`src/rtl/dmem_arbiter_pkg.sv`:
```
// Shared types and constants for the data-RAM arbiter: read-owner tag,
// priority state and starvation counter width.
package dmem_arb_pkg;

  typedef enum logic {OWN_CPU, OWN_DMA} owner_t;
  typedef enum logic {PRI_CPU, PRI_DMA} pri_t;

  localparam int STARVE_W = 4;

endpackage

```
`src/rtl/dmem_arbiter_if.sv`:
```
// One requester port of the data-RAM arbiter (used once for CPU, once for DMA).
// Handshake: the requester holds req/we/addr/wdata stable until it sees gnt
// high in the same cycle; read data returns with rvalid exactly one cycle later.
interface dmem_arbiter_if #(
  parameter int ADDR_W = 10,
  parameter int DATA_W = 32
);

  logic              req;
  logic              we;
  logic [ADDR_W-1:0] addr;
  logic [DATA_W-1:0] wdata;
  logic              gnt;
  logic              rvalid;
  logic [DATA_W-1:0] rdata;

  modport master (output req, we, addr, wdata, input gnt, rvalid, rdata);
  modport slave  (input req, we, addr, wdata, output gnt, rvalid, rdata);

endinterface

```
`src/rtl/dmem_arbiter_starve_ctr.sv`:
```
// Counts consecutive cycles in which DMA requested but CPU took the RAM, and
// pulses force_dma when the next increment would hit STARVE_MAX.
module arb_starve_ctr
  import dmem_arb_pkg::*;
#(
  parameter int STARVE_MAX = 4
) (
  input  logic                clk,
  input  logic                rst,
  input  logic                i_dma_req,
  input  logic                i_cpu_gnt,
  input  logic                i_dma_gnt,
  output logic                o_force_dma,
  output logic [STARVE_W-1:0] o_starve
);

  logic [STARVE_W-1:0] r_cnt;
  logic [STARVE_W-1:0] w_inc;
  logic [STARVE_W-1:0] w_cnt_nxt;

  // Count clears on a DMA grant, an idle DMA, or when it fires the force pulse.
  always_comb begin
    w_inc       = r_cnt + 1'b1;
    w_cnt_nxt   = '0;
    o_force_dma = 1'b0;
    if (i_dma_req && i_cpu_gnt && !i_dma_gnt) begin
      if (w_inc == STARVE_W'(STARVE_MAX)) begin
        o_force_dma = 1'b1;
      end else begin
        w_cnt_nxt = w_inc;
      end
    end
  end

  always_ff @(posedge clk) begin
    if (!rst) begin
      r_cnt <= '0;
    end else begin
      r_cnt <= w_cnt_nxt;
    end
  end

  assign o_starve = r_cnt;

endmodule

```
`src/rtl/dmem_arbiter.sv`:
```
// Single-port data-RAM arbiter between the MEM stage (CPU, priority) and a
// DMA/loader requester, with starvation-forced DMA slots and read-return routing.
module dmem_arbiter
  import dmem_arb_pkg::*;
#(
  parameter int ADDR_W     = 10,
  parameter int DATA_W     = 32,
  parameter int STARVE_MAX = 4
) (
  input  logic                clk,
  input  logic                rst,
  dmem_arbiter_if.slave       cpu,
  dmem_arbiter_if.slave       dma,
  output logic                cpu_stall,
  output logic [ADDR_W-1:0]   ram_address,
  output logic [DATA_W-1:0]   ram_data,
  output logic                ram_wren,
  input  logic [DATA_W-1:0]   ram_q,
  output pri_t                o_dbg_pri,
  output logic [STARVE_W-1:0] o_dbg_starve
);

  pri_t                r_pri;
  pri_t                w_pri_nxt;
  logic                r_rd_pend;
  owner_t              r_rd_own;
  logic                w_cpu_gnt;
  logic                w_dma_gnt;
  logic                w_rd_gnt;
  logic                w_force_dma;
  logic [STARVE_W-1:0] w_starve;

  arb_starve_ctr #(.STARVE_MAX(STARVE_MAX)) u_starve (
    .clk        (clk),
    .rst        (rst),
    .i_dma_req  (dma.req),
    .i_cpu_gnt  (w_cpu_gnt),
    .i_dma_gnt  (w_dma_gnt),
    .o_force_dma(w_force_dma),
    .o_starve   (w_starve)
  );

  always_ff @(posedge clk) begin
    if (!rst) begin
      r_pri <= PRI_CPU;
    end else begin
      r_pri <= w_pri_nxt;
    end
  end

  // PRI_DMA is a single forced slot; it always falls back to PRI_CPU.
  always_comb begin
    w_pri_nxt = PRI_CPU;
    if (w_force_dma) begin
      w_pri_nxt = PRI_DMA;
    end
  end

  always_comb begin
    w_cpu_gnt = 1'b0;
    w_dma_gnt = 1'b0;
    if (rst) begin
      if (r_pri == PRI_DMA) begin
        w_dma_gnt = dma.req;
        w_cpu_gnt = cpu.req & ~dma.req;
      end else begin
        w_cpu_gnt = cpu.req;
        w_dma_gnt = dma.req & ~cpu.req;
      end
    end
  end

  assign cpu.gnt   = w_cpu_gnt;
  assign dma.gnt   = w_dma_gnt;
  assign cpu_stall = rst & cpu.req & ~w_cpu_gnt;

  // With no grant the CPU fields sit on the port but nothing is written.
  assign ram_address = w_dma_gnt ? dma.addr  : cpu.addr;
  assign ram_data    = w_dma_gnt ? dma.wdata : cpu.wdata;
  assign ram_wren    = (w_cpu_gnt & cpu.we) | (w_dma_gnt & dma.we);
  assign w_rd_gnt    = (w_cpu_gnt & ~cpu.we) | (w_dma_gnt & ~dma.we);

  always_ff @(posedge clk) begin
    if (!rst) begin
      r_rd_pend <= 1'b0;
      r_rd_own  <= OWN_CPU;
    end else begin
      r_rd_pend <= w_rd_gnt;
      if (w_rd_gnt) begin
        r_rd_own <= w_dma_gnt ? OWN_DMA : OWN_CPU;
      end
    end
  end

  assign cpu.rvalid = rst & r_rd_pend & (r_rd_own == OWN_CPU);
  assign dma.rvalid = rst & r_rd_pend & (r_rd_own == OWN_DMA);
  assign cpu.rdata  = ram_q;
  assign dma.rdata  = ram_q;

  assign o_dbg_pri    = r_pri;
  assign o_dbg_starve = w_starve;

endmodule

```
`src/flat_wrapper.sv`:
```
// flat-port wrapper written by rule: the top's interface ports become plain ports
module dmem_arbiter_flat import dmem_arb_pkg::*;
#(
  parameter int ADDR_W     = 10,
  parameter int DATA_W     = 32,
  parameter int STARVE_MAX = 4
)
  (clk, rst, cpu_stall, ram_address, ram_data, ram_wren, ram_q, o_dbg_pri, o_dbg_starve, cpu_req, cpu_we, cpu_addr, cpu_wdata, cpu_gnt, cpu_rvalid, cpu_rdata, dma_req, dma_we, dma_addr, dma_wdata, dma_gnt, dma_rvalid, dma_rdata);
  dmem_arbiter_if #(.ADDR_W(ADDR_W), .DATA_W(DATA_W)) cpu_i ();
  dmem_arbiter_if #(.ADDR_W(ADDR_W), .DATA_W(DATA_W)) dma_i ();
  input  logic clk;
  input  logic rst;
  output logic cpu_stall;
  output logic [ADDR_W-1:0] ram_address;
  output logic [DATA_W-1:0] ram_data;
  output logic ram_wren;
  input  logic [DATA_W-1:0] ram_q;
  output pri_t o_dbg_pri;
  output logic [STARVE_W-1:0] o_dbg_starve;
  input wire logic [$bits(cpu_i.req)-1:0] cpu_req;
  input wire logic [$bits(cpu_i.we)-1:0] cpu_we;
  input wire logic [$bits(cpu_i.addr)-1:0] cpu_addr;
  input wire logic [$bits(cpu_i.wdata)-1:0] cpu_wdata;
  output wire logic [$bits(cpu_i.gnt)-1:0] cpu_gnt;
  output wire logic [$bits(cpu_i.rvalid)-1:0] cpu_rvalid;
  output wire logic [$bits(cpu_i.rdata)-1:0] cpu_rdata;
  input wire logic [$bits(dma_i.req)-1:0] dma_req;
  input wire logic [$bits(dma_i.we)-1:0] dma_we;
  input wire logic [$bits(dma_i.addr)-1:0] dma_addr;
  input wire logic [$bits(dma_i.wdata)-1:0] dma_wdata;
  output wire logic [$bits(dma_i.gnt)-1:0] dma_gnt;
  output wire logic [$bits(dma_i.rvalid)-1:0] dma_rvalid;
  output wire logic [$bits(dma_i.rdata)-1:0] dma_rdata;
  assign cpu_i.req = cpu_req;
  assign cpu_i.we = cpu_we;
  assign cpu_i.addr = cpu_addr;
  assign cpu_i.wdata = cpu_wdata;
  assign cpu_gnt = cpu_i.gnt;
  assign cpu_rvalid = cpu_i.rvalid;
  assign cpu_rdata = cpu_i.rdata;
  assign dma_i.req = dma_req;
  assign dma_i.we = dma_we;
  assign dma_i.addr = dma_addr;
  assign dma_i.wdata = dma_wdata;
  assign dma_gnt = dma_i.gnt;
  assign dma_rvalid = dma_i.rvalid;
  assign dma_rdata = dma_i.rdata;
  dmem_arbiter #(.ADDR_W(ADDR_W), .DATA_W(DATA_W), .STARVE_MAX(STARVE_MAX)) u_core (.clk(clk), .rst(rst), .cpu(cpu_i), .dma(dma_i), .cpu_stall(cpu_stall), .ram_address(ram_address), .ram_data(ram_data), .ram_wren(ram_wren), .ram_q(ram_q), .o_dbg_pri(o_dbg_pri), .o_dbg_starve(o_dbg_starve));
endmodule
```
`config.mk`:
```
export PLATFORM = ihp-sg13g2
export DESIGN_NAME = dmem_arbiter_flat
export DESIGN_NICKNAME = d
export VERILOG_FILES = /design/src/rtl/dmem_arbiter_pkg.sv /design/src/rtl/dmem_arbiter_if.sv /design/src/rtl/dmem_arbiter_starve_ctr.sv /design/src/rtl/dmem_arbiter.sv /design/src/flat_wrapper.sv
export SDC_FILE = /design/constraint.sdc
export NUM_CORES = 1
export LEC_CHECK = 0
export BUFFER_PORTS_ARGS = -buffer_cell sg13g2_buf_2
export CAP_MARGIN = 5
export CORE_MARGIN = 20
export CORE_UTILIZATION = 30
export CTS_CLUSTER_DIAMETER = 200
export CTS_CLUSTER_SIZE = 8
export DETAILED_ROUTE_END_ITERATION = 6
export PLACE_DENSITY_LB_ADDON = 0.1
export SYNTH_ARGS = -nofsm -noshare
export SYNTH_HDL_FRONTEND = slang
export SYNTH_SLANG_ARGS = --single-unit
```
`constraint.sdc`:
```
create_clock -name clk -period 1.25 [get_ports clk]
set_input_delay 0.25 -clock clk [delete_from_list [all_inputs] [get_ports clk]]
set_output_delay 0.25 -clock clk [all_outputs]
set_load 0.005 [all_outputs]
```
==> results of run 1 <==
-- worst max-delay path, cell delays in order, from the launching register on --
cell and delay (ns):
dfrbpq_1 0.18, nand2b_1 0.08, and2_2 0.12, buf_8 0.09, buf_8 0.08, mux2_2 0.17, buf_2 0.09
-- metrics by stage --
step	area (µm²)	hold slack (ns)	setup TNS, ns
final	3000	0.261	0
after floorplan	2120	0.289	0
after global routing	3000	0.278	-0.392
after global placement	2920	0.308	0
after CTS	2970	0.271	0
after detailed placement	2920	0.313	0
-- layout make-up --
class,instances,area (µm²),share of cell area [%]
Inverter,5,27.2,0.908
Multi-Input combinational cell,68,1030,34.4
Clock inverter,1,5.44,0.182
Clock buffer,3,43.5,1.45
Sequential cell,7,343,11.4
Tie cell,7,50.8,1.69
Timing Repair Buffer,155,1500,49.9
-- Yosys cell counts, drive strengths merged --
cell / n
xor2: 1
tiehi: 1
dfrbpq: 7
nand4: 1
a21oi: 1
buf: 69
nand3: 2
nand2: 4
and4: 1
a21o: 1
and2: 2
nand3b: 2
o21ai: 1
mux2: 42
a221oi: 1
xnor2: 1
nor2: 5
and3: 1
nor4: 1
inv: 5
nand2b: 1
-- final timing paths --
kind,start,to,slack (ns),cells past startpoint
worst max-delay path,u_core.o_dbg_pri,ram_address[9],0.04,6
worst min-delay path,cpu_we,u_core.r_rd_pend,0.26,2
worst max register to register,u_core.o_dbg_pri,u_core.o_dbg_pri,0.45,3
worst min register to register,u_core.r_rd_own,u_core.r_rd_own,0.32,2
-- registers in the layout, indices dropped and copies added, names as in the netlist --
name	count
u_core.o_dbg_pri	1
u_core.r_rd_own	1
u_core.r_rd_pend	1
u_core.u_starve.o_starve	4
-- metal layers --
layer | GRT usage [%] | up-vias | share of wire, %
Metal3 | 11.9 | 19 | 51
Metal2 | 13.7 | 578 | 48
Metal4 | 0.215 | 0 | 0.76
Metal1 | - | 627 | -
Metal5 | 0 | - | 0
-- logic make-up (layout without fill, tap and decap cells) --
kind of cell,after synthesis,after routing,share of synthesized area (%)
buffers and inverters,74,164,33.6
muxes,42,42,37.0
and+or+nand+nor,20,20,9.00
DFF,7,7,16.5
AOI/OAI and AO/OA,4,4,2.19
xor gates and xnor gates,2,2,1.40
other,1,7,0.350
-- power by group through the flow --
stage,registers (µW),logic [µW],clock network (µW)
global placement,313,297,0
global route,310,319,160
detailed placement,313,296,0
floorplan,313,168,0
CTS,310,297,146
finish,310,297,143
-- what timing repair did --
| action | CTS | global route |
|---|---|---|
| setup buffers | 0 | 1 |
| resized for setup | 0 | 2 |
| setup endpoints to repair | 0 | 39 |
| hold endpoints to repair | 0 | 0 |
==> flow_summary.yaml, run 1 <==
outcome:
  outcome: "complete, no violations"
logic_synthesis:
  synth_top_area_cell: "mux2_1"
  synth_cell_types: 25
  ys_ff_latch: 7
  synthesis.area_um2: 2080
  syn_inst: 150
  synth_area_leaders: "mux2_1 (34%), buf_1 (22%), dfrbpq_1 (17%)"
  avgSynthCellArea_um2: 13.8
  ys_seq_area_share_pct: 16.5
  synth_top_area_share_pct: 34.1
  yosysWarningCount: 1
route:
  route.antenna.remaining_nets: 0
  wl_metal2_um: 3670
  metal3_length_um: 3890
  avgViaCountPerCell: 4.98
  wl_metal4_um: 58
  drt_first_pass_iters: 4
  wire_per_inst_um: 31.0
  vias: 1224
  drt_first_iter_violations: 53
  route.detailed.drc: 0
  wl_um: 7620
worst_setup_path:
  cp.required_ns: 1.00
  start_kind: "flip-flop"
  cp.arrival_ns: 0.96
  crit_type: "flip-flop to primary output"
  cp-end-kind: "primary output"
  critPathMaxFanout: 7
timing:
  slew_headroom_pct: 91.3
  drv_slew: 0
  finalHoldViolCount: 0
  drv_fanout: 0
  finalCritPeriodShare_pct: 97.2
  worstMarginPinSlew_ns: 0.218
  fmax_mhz: 823
  fin_crit_ns: 1.21
  worst_slack_ns: 0.0352
  skew_ns: 0.00270
  finalSetupViolations: 0
  rsz0062_at_grt: "yes"
floorplan:
  initial_core_util_pct: 31.7
  row_count: 21
  well_tap_count: 0
  die_area_um2: 15200
  die_w_um: 123
  io_pins: 239
  coreArea_um2: 6550
  die_h_um: 123
clocking:
  hold_buffers: 0
  cts-root-buf: "buf_4"
  numCtsBuffers: 3
  cts_tree: "built"
  path_clk_slew_ns: 0.03
  cts_htree_levels: 1
  clk_latency_ns: 0.16
  cts_sinks: 7
  clockBufferDepth: 2
run:
  cap_violations: 0
cells_and_area:
  synthToLayoutAreaGrowth_pct: 44.4
  drive_gt1_share_pct: 63.8
  final_util_pct: 45.7
  diodes: 0
  final_cell_mix: "buf_2 (142), mux2_1 (39), buf_8 (7), dfrbpq_1 (7), tiehi (7)"
  final_cells: 246
  final_common_cell: "buf_2"
  layout.nets: 369
  fillers: 411
power_and_ir_drop:
  vdd_drop_max_uv: 4580
  p_switching_uw: 153
  p_sw_share_pct: 20.4
  p_clk_share_pct: 19.1
  power_uw: 751
  power_frac_comb_pct: 39.6
  power_frac_seq_pct: 41.3
  powerDensity_nw_per_um2: 250
  power.leakage_uw: 0.246
  p_int_uw: 597
global_routing:
  grt_usage_pct: 6.39
  antenna_found_initial: 0
  grt_max_degree: 9
  grt_pass1_wl_um: 10500
  grt-ovfl-total: 0
  grt_pass1_vias: 1316
placement:
  dp.cells: 241
  hpwl_um: 7070
  dp_worst_setup_slack_ns: 0.0267
  gp_congestion: 0.676
  port_buffers: 142
min_path:
  hold_path_class: "primary input to flip-flop"
Power figures use the tool's default switching activity.
==> run 2: changes to the inputs <==
clock period = 1.3 ns   (was 1.25 ns; I/O delays follow)
==> flow_summary.yaml, run 2 (synthesized netlist as in run 1, its figures left out) <==
outcome:
  outcome: "complete, no violations"
clocking:
  cts_sinks: 7
  clockBufferDepth: 2
  numCtsBuffers: 3
  path_clk_slew_ns: 0.03
  clk_latency_ns: 0.16
  hold_buffers: 0
  cts_htree_levels: 1
  cts_tree: "built"
  cts-root-buf: "buf_4"
power_and_ir_drop:
  powerDensity_nw_per_um2: 239
  power.leakage_uw: 0.245
  vdd_drop_max_uv: 4420
  power_uw: 719
timing:
  fmax_mhz: 795
  holdWs_ns: 0.273
  finalSetupViolations: 0
  worstMarginPinSlew_ns: 0.226
  slew_headroom_pct: 91.0
  drv_slew: 0
  finalCritPeriodShare_pct: 96.8
  finalHoldViolCount: 0
  fin_crit_ns: 1.26
  finalSetupTns_ns: 0
  worst_slack_ns: 0.0422
  skew_ns: 0.00213
  drv_fanout: 0
global_routing:
  grt_max_degree: 9
  grt_usage_pct: 6.19
  antenna_found_initial: 0
  grt-ovfl-total: 0
  grt_pass1_vias: 1250
  grt_pass1_wl_um: 10200
worst_setup_path:
  cp.arrival_ns: 1.00
  worstReg2RegEnd: "u_core.r_rd_own"
  crit_family: "buffers and inverters"
  path_depth: 7
  cpPeakStageDelay_ns: 0.17
  cp.buffers_inverters: 4
  start_kind: "primary input"
  reg2reg_from: "u_core.o_dbg_pri"
  r2r_setup_slack_ns: 0.53
  critPathMaxFanout: 8
  slowest_stage: "mux2_2"
  cp-endpoint: "ram_data[31]"
  reg2reg_depth: 4
  crit_chain: "buf_2, and2_2, and2_2, buf_8, buf_8, mux2_2, buf_2"
  cp-end-kind: "primary output"
  cp.required_ns: 1.04
  crit_type: "primary input to primary output"
  crit_start: "dma_req"
floorplan:
  well_tap_count: 0
  die_h_um: 123
  die_area_um2: 15200
  coreArea_um2: 6550
  initial_core_util_pct: 31.7
  die_w_um: 123
  io_pins: 239
  row_count: 21
route:
  wl_metal2_um: 3670
  avgViaCountPerCell: 4.91
  drt_first_iter_violations: 47
  route.antenna.remaining_nets: 0
  wl_um: 7510
  wl_metal4_um: 56
  vias: 1212
  wire_per_inst_um: 30.4
  metal3_length_um: 3780
  drt_first_pass_iters: 4
  route.detailed.drc: 0
cells_and_area:
  layout.nets: 370
  final_cell_mix: "buf_2 (142), mux2_1 (39), buf_8 (7), buf_1 (7), tiehi (7)"
  final_common_cell: "buf_2"
  fillers: 421
  synthToLayoutAreaGrowth_pct: 44.8
  largest_register_ffs: 4
  multi_input_area_um2: 1030
  drive_gt1_share_pct: 64.0
  final_cells: 247
  regArea_um2: 345
  diodes: 0
placement:
  gp_congestion: 0.681
  dp_worst_setup_slack_ns: 0.0347
  port_buffers: 142
  dp.cells: 237
  hpwl_um: 6910
min_path:
  min_delay_path_depth: 2
  holdCritStartpoint: "cpu_we"
  hold_path_class: "primary input to flip-flop"
run:
  cap_violations: 0
==> run 2: changes by cell type in the layout (fill, tap and decap cells not counted), sizes merged <==
cell,change
buf,+1
==> run 2: area by class of cell <==
class                      count  share of cell area, %
inverter                       5                  0.905
timing repair buffer         156                   50.0
tie                            7                   1.69
clock buffer                   3                   1.45
multi-input combinational     68                   34.3
sequential                     7                   11.5
clock inverter                 1                  0.181
==> run 2: worst min-delay path by stage <==
stage / endpoint / slack [ns]
6_report: u_core.r_rd_pend / 0.27
4_1_cts: u_core.r_rd_pend / 0.28
2_1_floorplan: u_core.o_dbg_pri / 0.29
3_5_place_dp: u_core.o_dbg_pri / 0.31
3_3_place_gp: u_core.o_dbg_pri / 0.31
5_1_grt: u_core.r_rd_pend / 0.29
==> run 2: per-stage QoR <==
stage	utilization, %	area [µm²]
after floorplan	-	2120
after global placement	44.2	2900
after detailed placement	44.2	2900
after CTS	45.0	2950
after global routing	45.9	3010
final	45.9	3010
==> run 2: timing repair <==
action	4_1_cts	5_1_grt
pin swaps	0	1
setup buffers	0	6
resized for setup	1	2
setup endpoints to repair	1	35
==> run 2: metal layers <==
metal	global-route usage, %	part of all wire [%]	vias up
Metal5	0	0	-
Metal4	0.215	0.75	0
Metal3	11.4	50	19
Metal2	13.4	49	562
Metal1	-	-	631
==> run 2: report_power, final <==
group / switching, µW / internal [µW]
registers: 1.83 / 296
clock network: 48.8 / 86.4
logic: 94.1 / 191
total: 145 / 574
==> run 3: changes to the inputs <==
CORE_UTILIZATION = 32   (was 30)
clock period = 1.59 ns   (was 1.3 ns; I/O delays follow)
==> flow_summary.yaml, run 3 (synthesized netlist as in run 1, its figures left out) <==
outcome:
  outcome: "complete, no violations"
cells_and_area:
  finish.instance_area_um2: 2920
  synthToLayoutAreaGrowth_pct: 40.7
  multi_input_area_um2: 1030
  layout.nets: 363
  regArea_um2: 343
  largest_register_ffs: 4
  final_cell_mix: "buf_2 (143), mux2_1 (39), dfrbpq_1 (7), tiehi (7), inv_1 (6)"
  diodes: 0
  drive_gt1_share_pct: 64.6
  fillers: 368
  final_common_cell: "buf_2"
  final_cells: 240
global_routing:
  grt_max_degree: 9
  grt_pass1_vias: 1285
  grt-ovfl-total: 0
  grt_pass1_wl_um: 9940
  antenna_found_initial: 0
  grt_usage_pct: 6.44
worst_setup_path:
  crit_path_frequent_cell: "buf_2"
  cpPeakStageDelay_ns: 0.20
  slowest_stage: "mux2_2"
  crit_family: "buffers and inverters"
  r2r_setup_slack_ns: 0.86
  crit_type: "primary input to primary output"
  crit_chain: "buf_2, and2_2, and2_1, buf_2, mux2_2, buf_2"
  start_kind: "primary input"
  cp.required_ns: 1.27
  cp.buffers_inverters: 3
  cp-end-kind: "primary output"
  cp.arrival_ns: 1.13
  critPathMaxFanout: 8
placement:
  gp_congestion: 0.560
  dpl_cell_area_um2: 2870
  dp.cells: 236
  port_buffers: 142
  hpwl_um: 7000
timing:
  finalSetupViolations: 0
  finalHoldViolCount: 0
  skew_ns: 0.000446
  drv_slew: 0
  worstMarginPinSlew_ns: 0.207
  slew_headroom_pct: 91.8
  fin_crit_ns: 1.45
  finalCritPeriodShare_pct: 90.9
  finalSetupTns_ns: 0
  drv_fanout: 0
  rsz0062_at_grt: "no"
  fmax_mhz: 692
power_and_ir_drop:
  powerDensity_nw_per_um2: 200
  power.leakage_uw: 0.219
  vdd_drop_max_uv: 2000
route:
  avgViaCountPerCell: 4.99
  wl_um: 7570
  drt_first_pass_iters: 4
  vias: 1197
  top_layer: "Metal4"
  wire_per_inst_um: 31.5
  metal3_length_um: 4030
  route.antenna.remaining_nets: 0
  wl_metal2_um: 3470
  drt_first_iter_violations: 53
  route.detailed.drc: 0
  wl_metal4_um: 76
clocking:
  clk_latency_ns: 0.16
  cts_htree_levels: 1
  cts_setup_buffers: 0
  hold_buffers: 0
  clockBufferDepth: 2
  cts_sinks: 7
  cts_tree: "built"
  cts_resized: 0
  path_clk_slew_ns: 0.03
  cts-root-buf: "buf_4"
  numCtsBuffers: 3
floorplan:
  well_tap_count: 0
  row_count: 20
  io_pins: 239
  coreArea_um2: 6060
  die_w_um: 121
  die_h_um: 121
  initial_core_util_pct: 34.3
  die_area_um2: 14500
run:
  cap_violations: 0
min_path:
  hold_path_class: "flip-flop to flip-flop"
## run 3: changes by cell type in the layout (fill, tap and decap cells not counted), sizes merged
cell,change
buf,-7
## run 3: per-stage QoR
| step | power [µW] | hold WS, ns | worst slack [ns] | util [%] |
|---|---|---|---|---|
| after floorplan | 378 | 0.289 | 0.414 | - |
| after global placement | 477 | 0.311 | 0.150 | 47.4 |
| after detailed placement | 476 | 0.308 | 0.122 | 47.4 |
| after CTS | 591 | 0.318 | 0.128 | 48.2 |
| after global routing | 613 | 0.333 | 0.0766 | 48.2 |
| final | 585 | 0.318 | 0.144 | 48.2 |
## run 3: metal layers
metal / GRT usage [%] / up-vias
Metal1: - / 616
Metal2: 13.7 / 547
Metal3: 11.9 / 34
Metal4: 0.333 / 0
Metal5: 0 / -
## run 3: power by group
| group | internal, µW | switching (µW) | total, µW |
|---|---|---|---|
| Sequential | 242 | 1.57 | 244 |
| Clock | 70.7 | 40.8 | 112 |
| Combinational | 152 | 77.4 | 229 |
## run 3: worst paths after layout
| check | startpoint | to | cells past startpoint |
|---|---|---|---|
| max | rst | ram_data[31] | 6 |
| min | u_core.u_starve.o_starve[2] | u_core.o_dbg_pri | 1 |
| max reg2reg | u_core.o_dbg_pri | u_core.o_dbg_pri | 2 |
| min reg2reg | u_core.u_starve.o_starve[2] | u_core.o_dbg_pri | 1 |
## run 3: cell type report
type / instances / area share, %
clock inverter: 1 / 0.186
tie: 7 / 1.74
timing repair buffer: 149 / 48.7
inverter: 5 / 0.932
multi-input combinational: 68 / 35.2
sequential: 7 / 11.7
clock buffer: 3 / 1.49
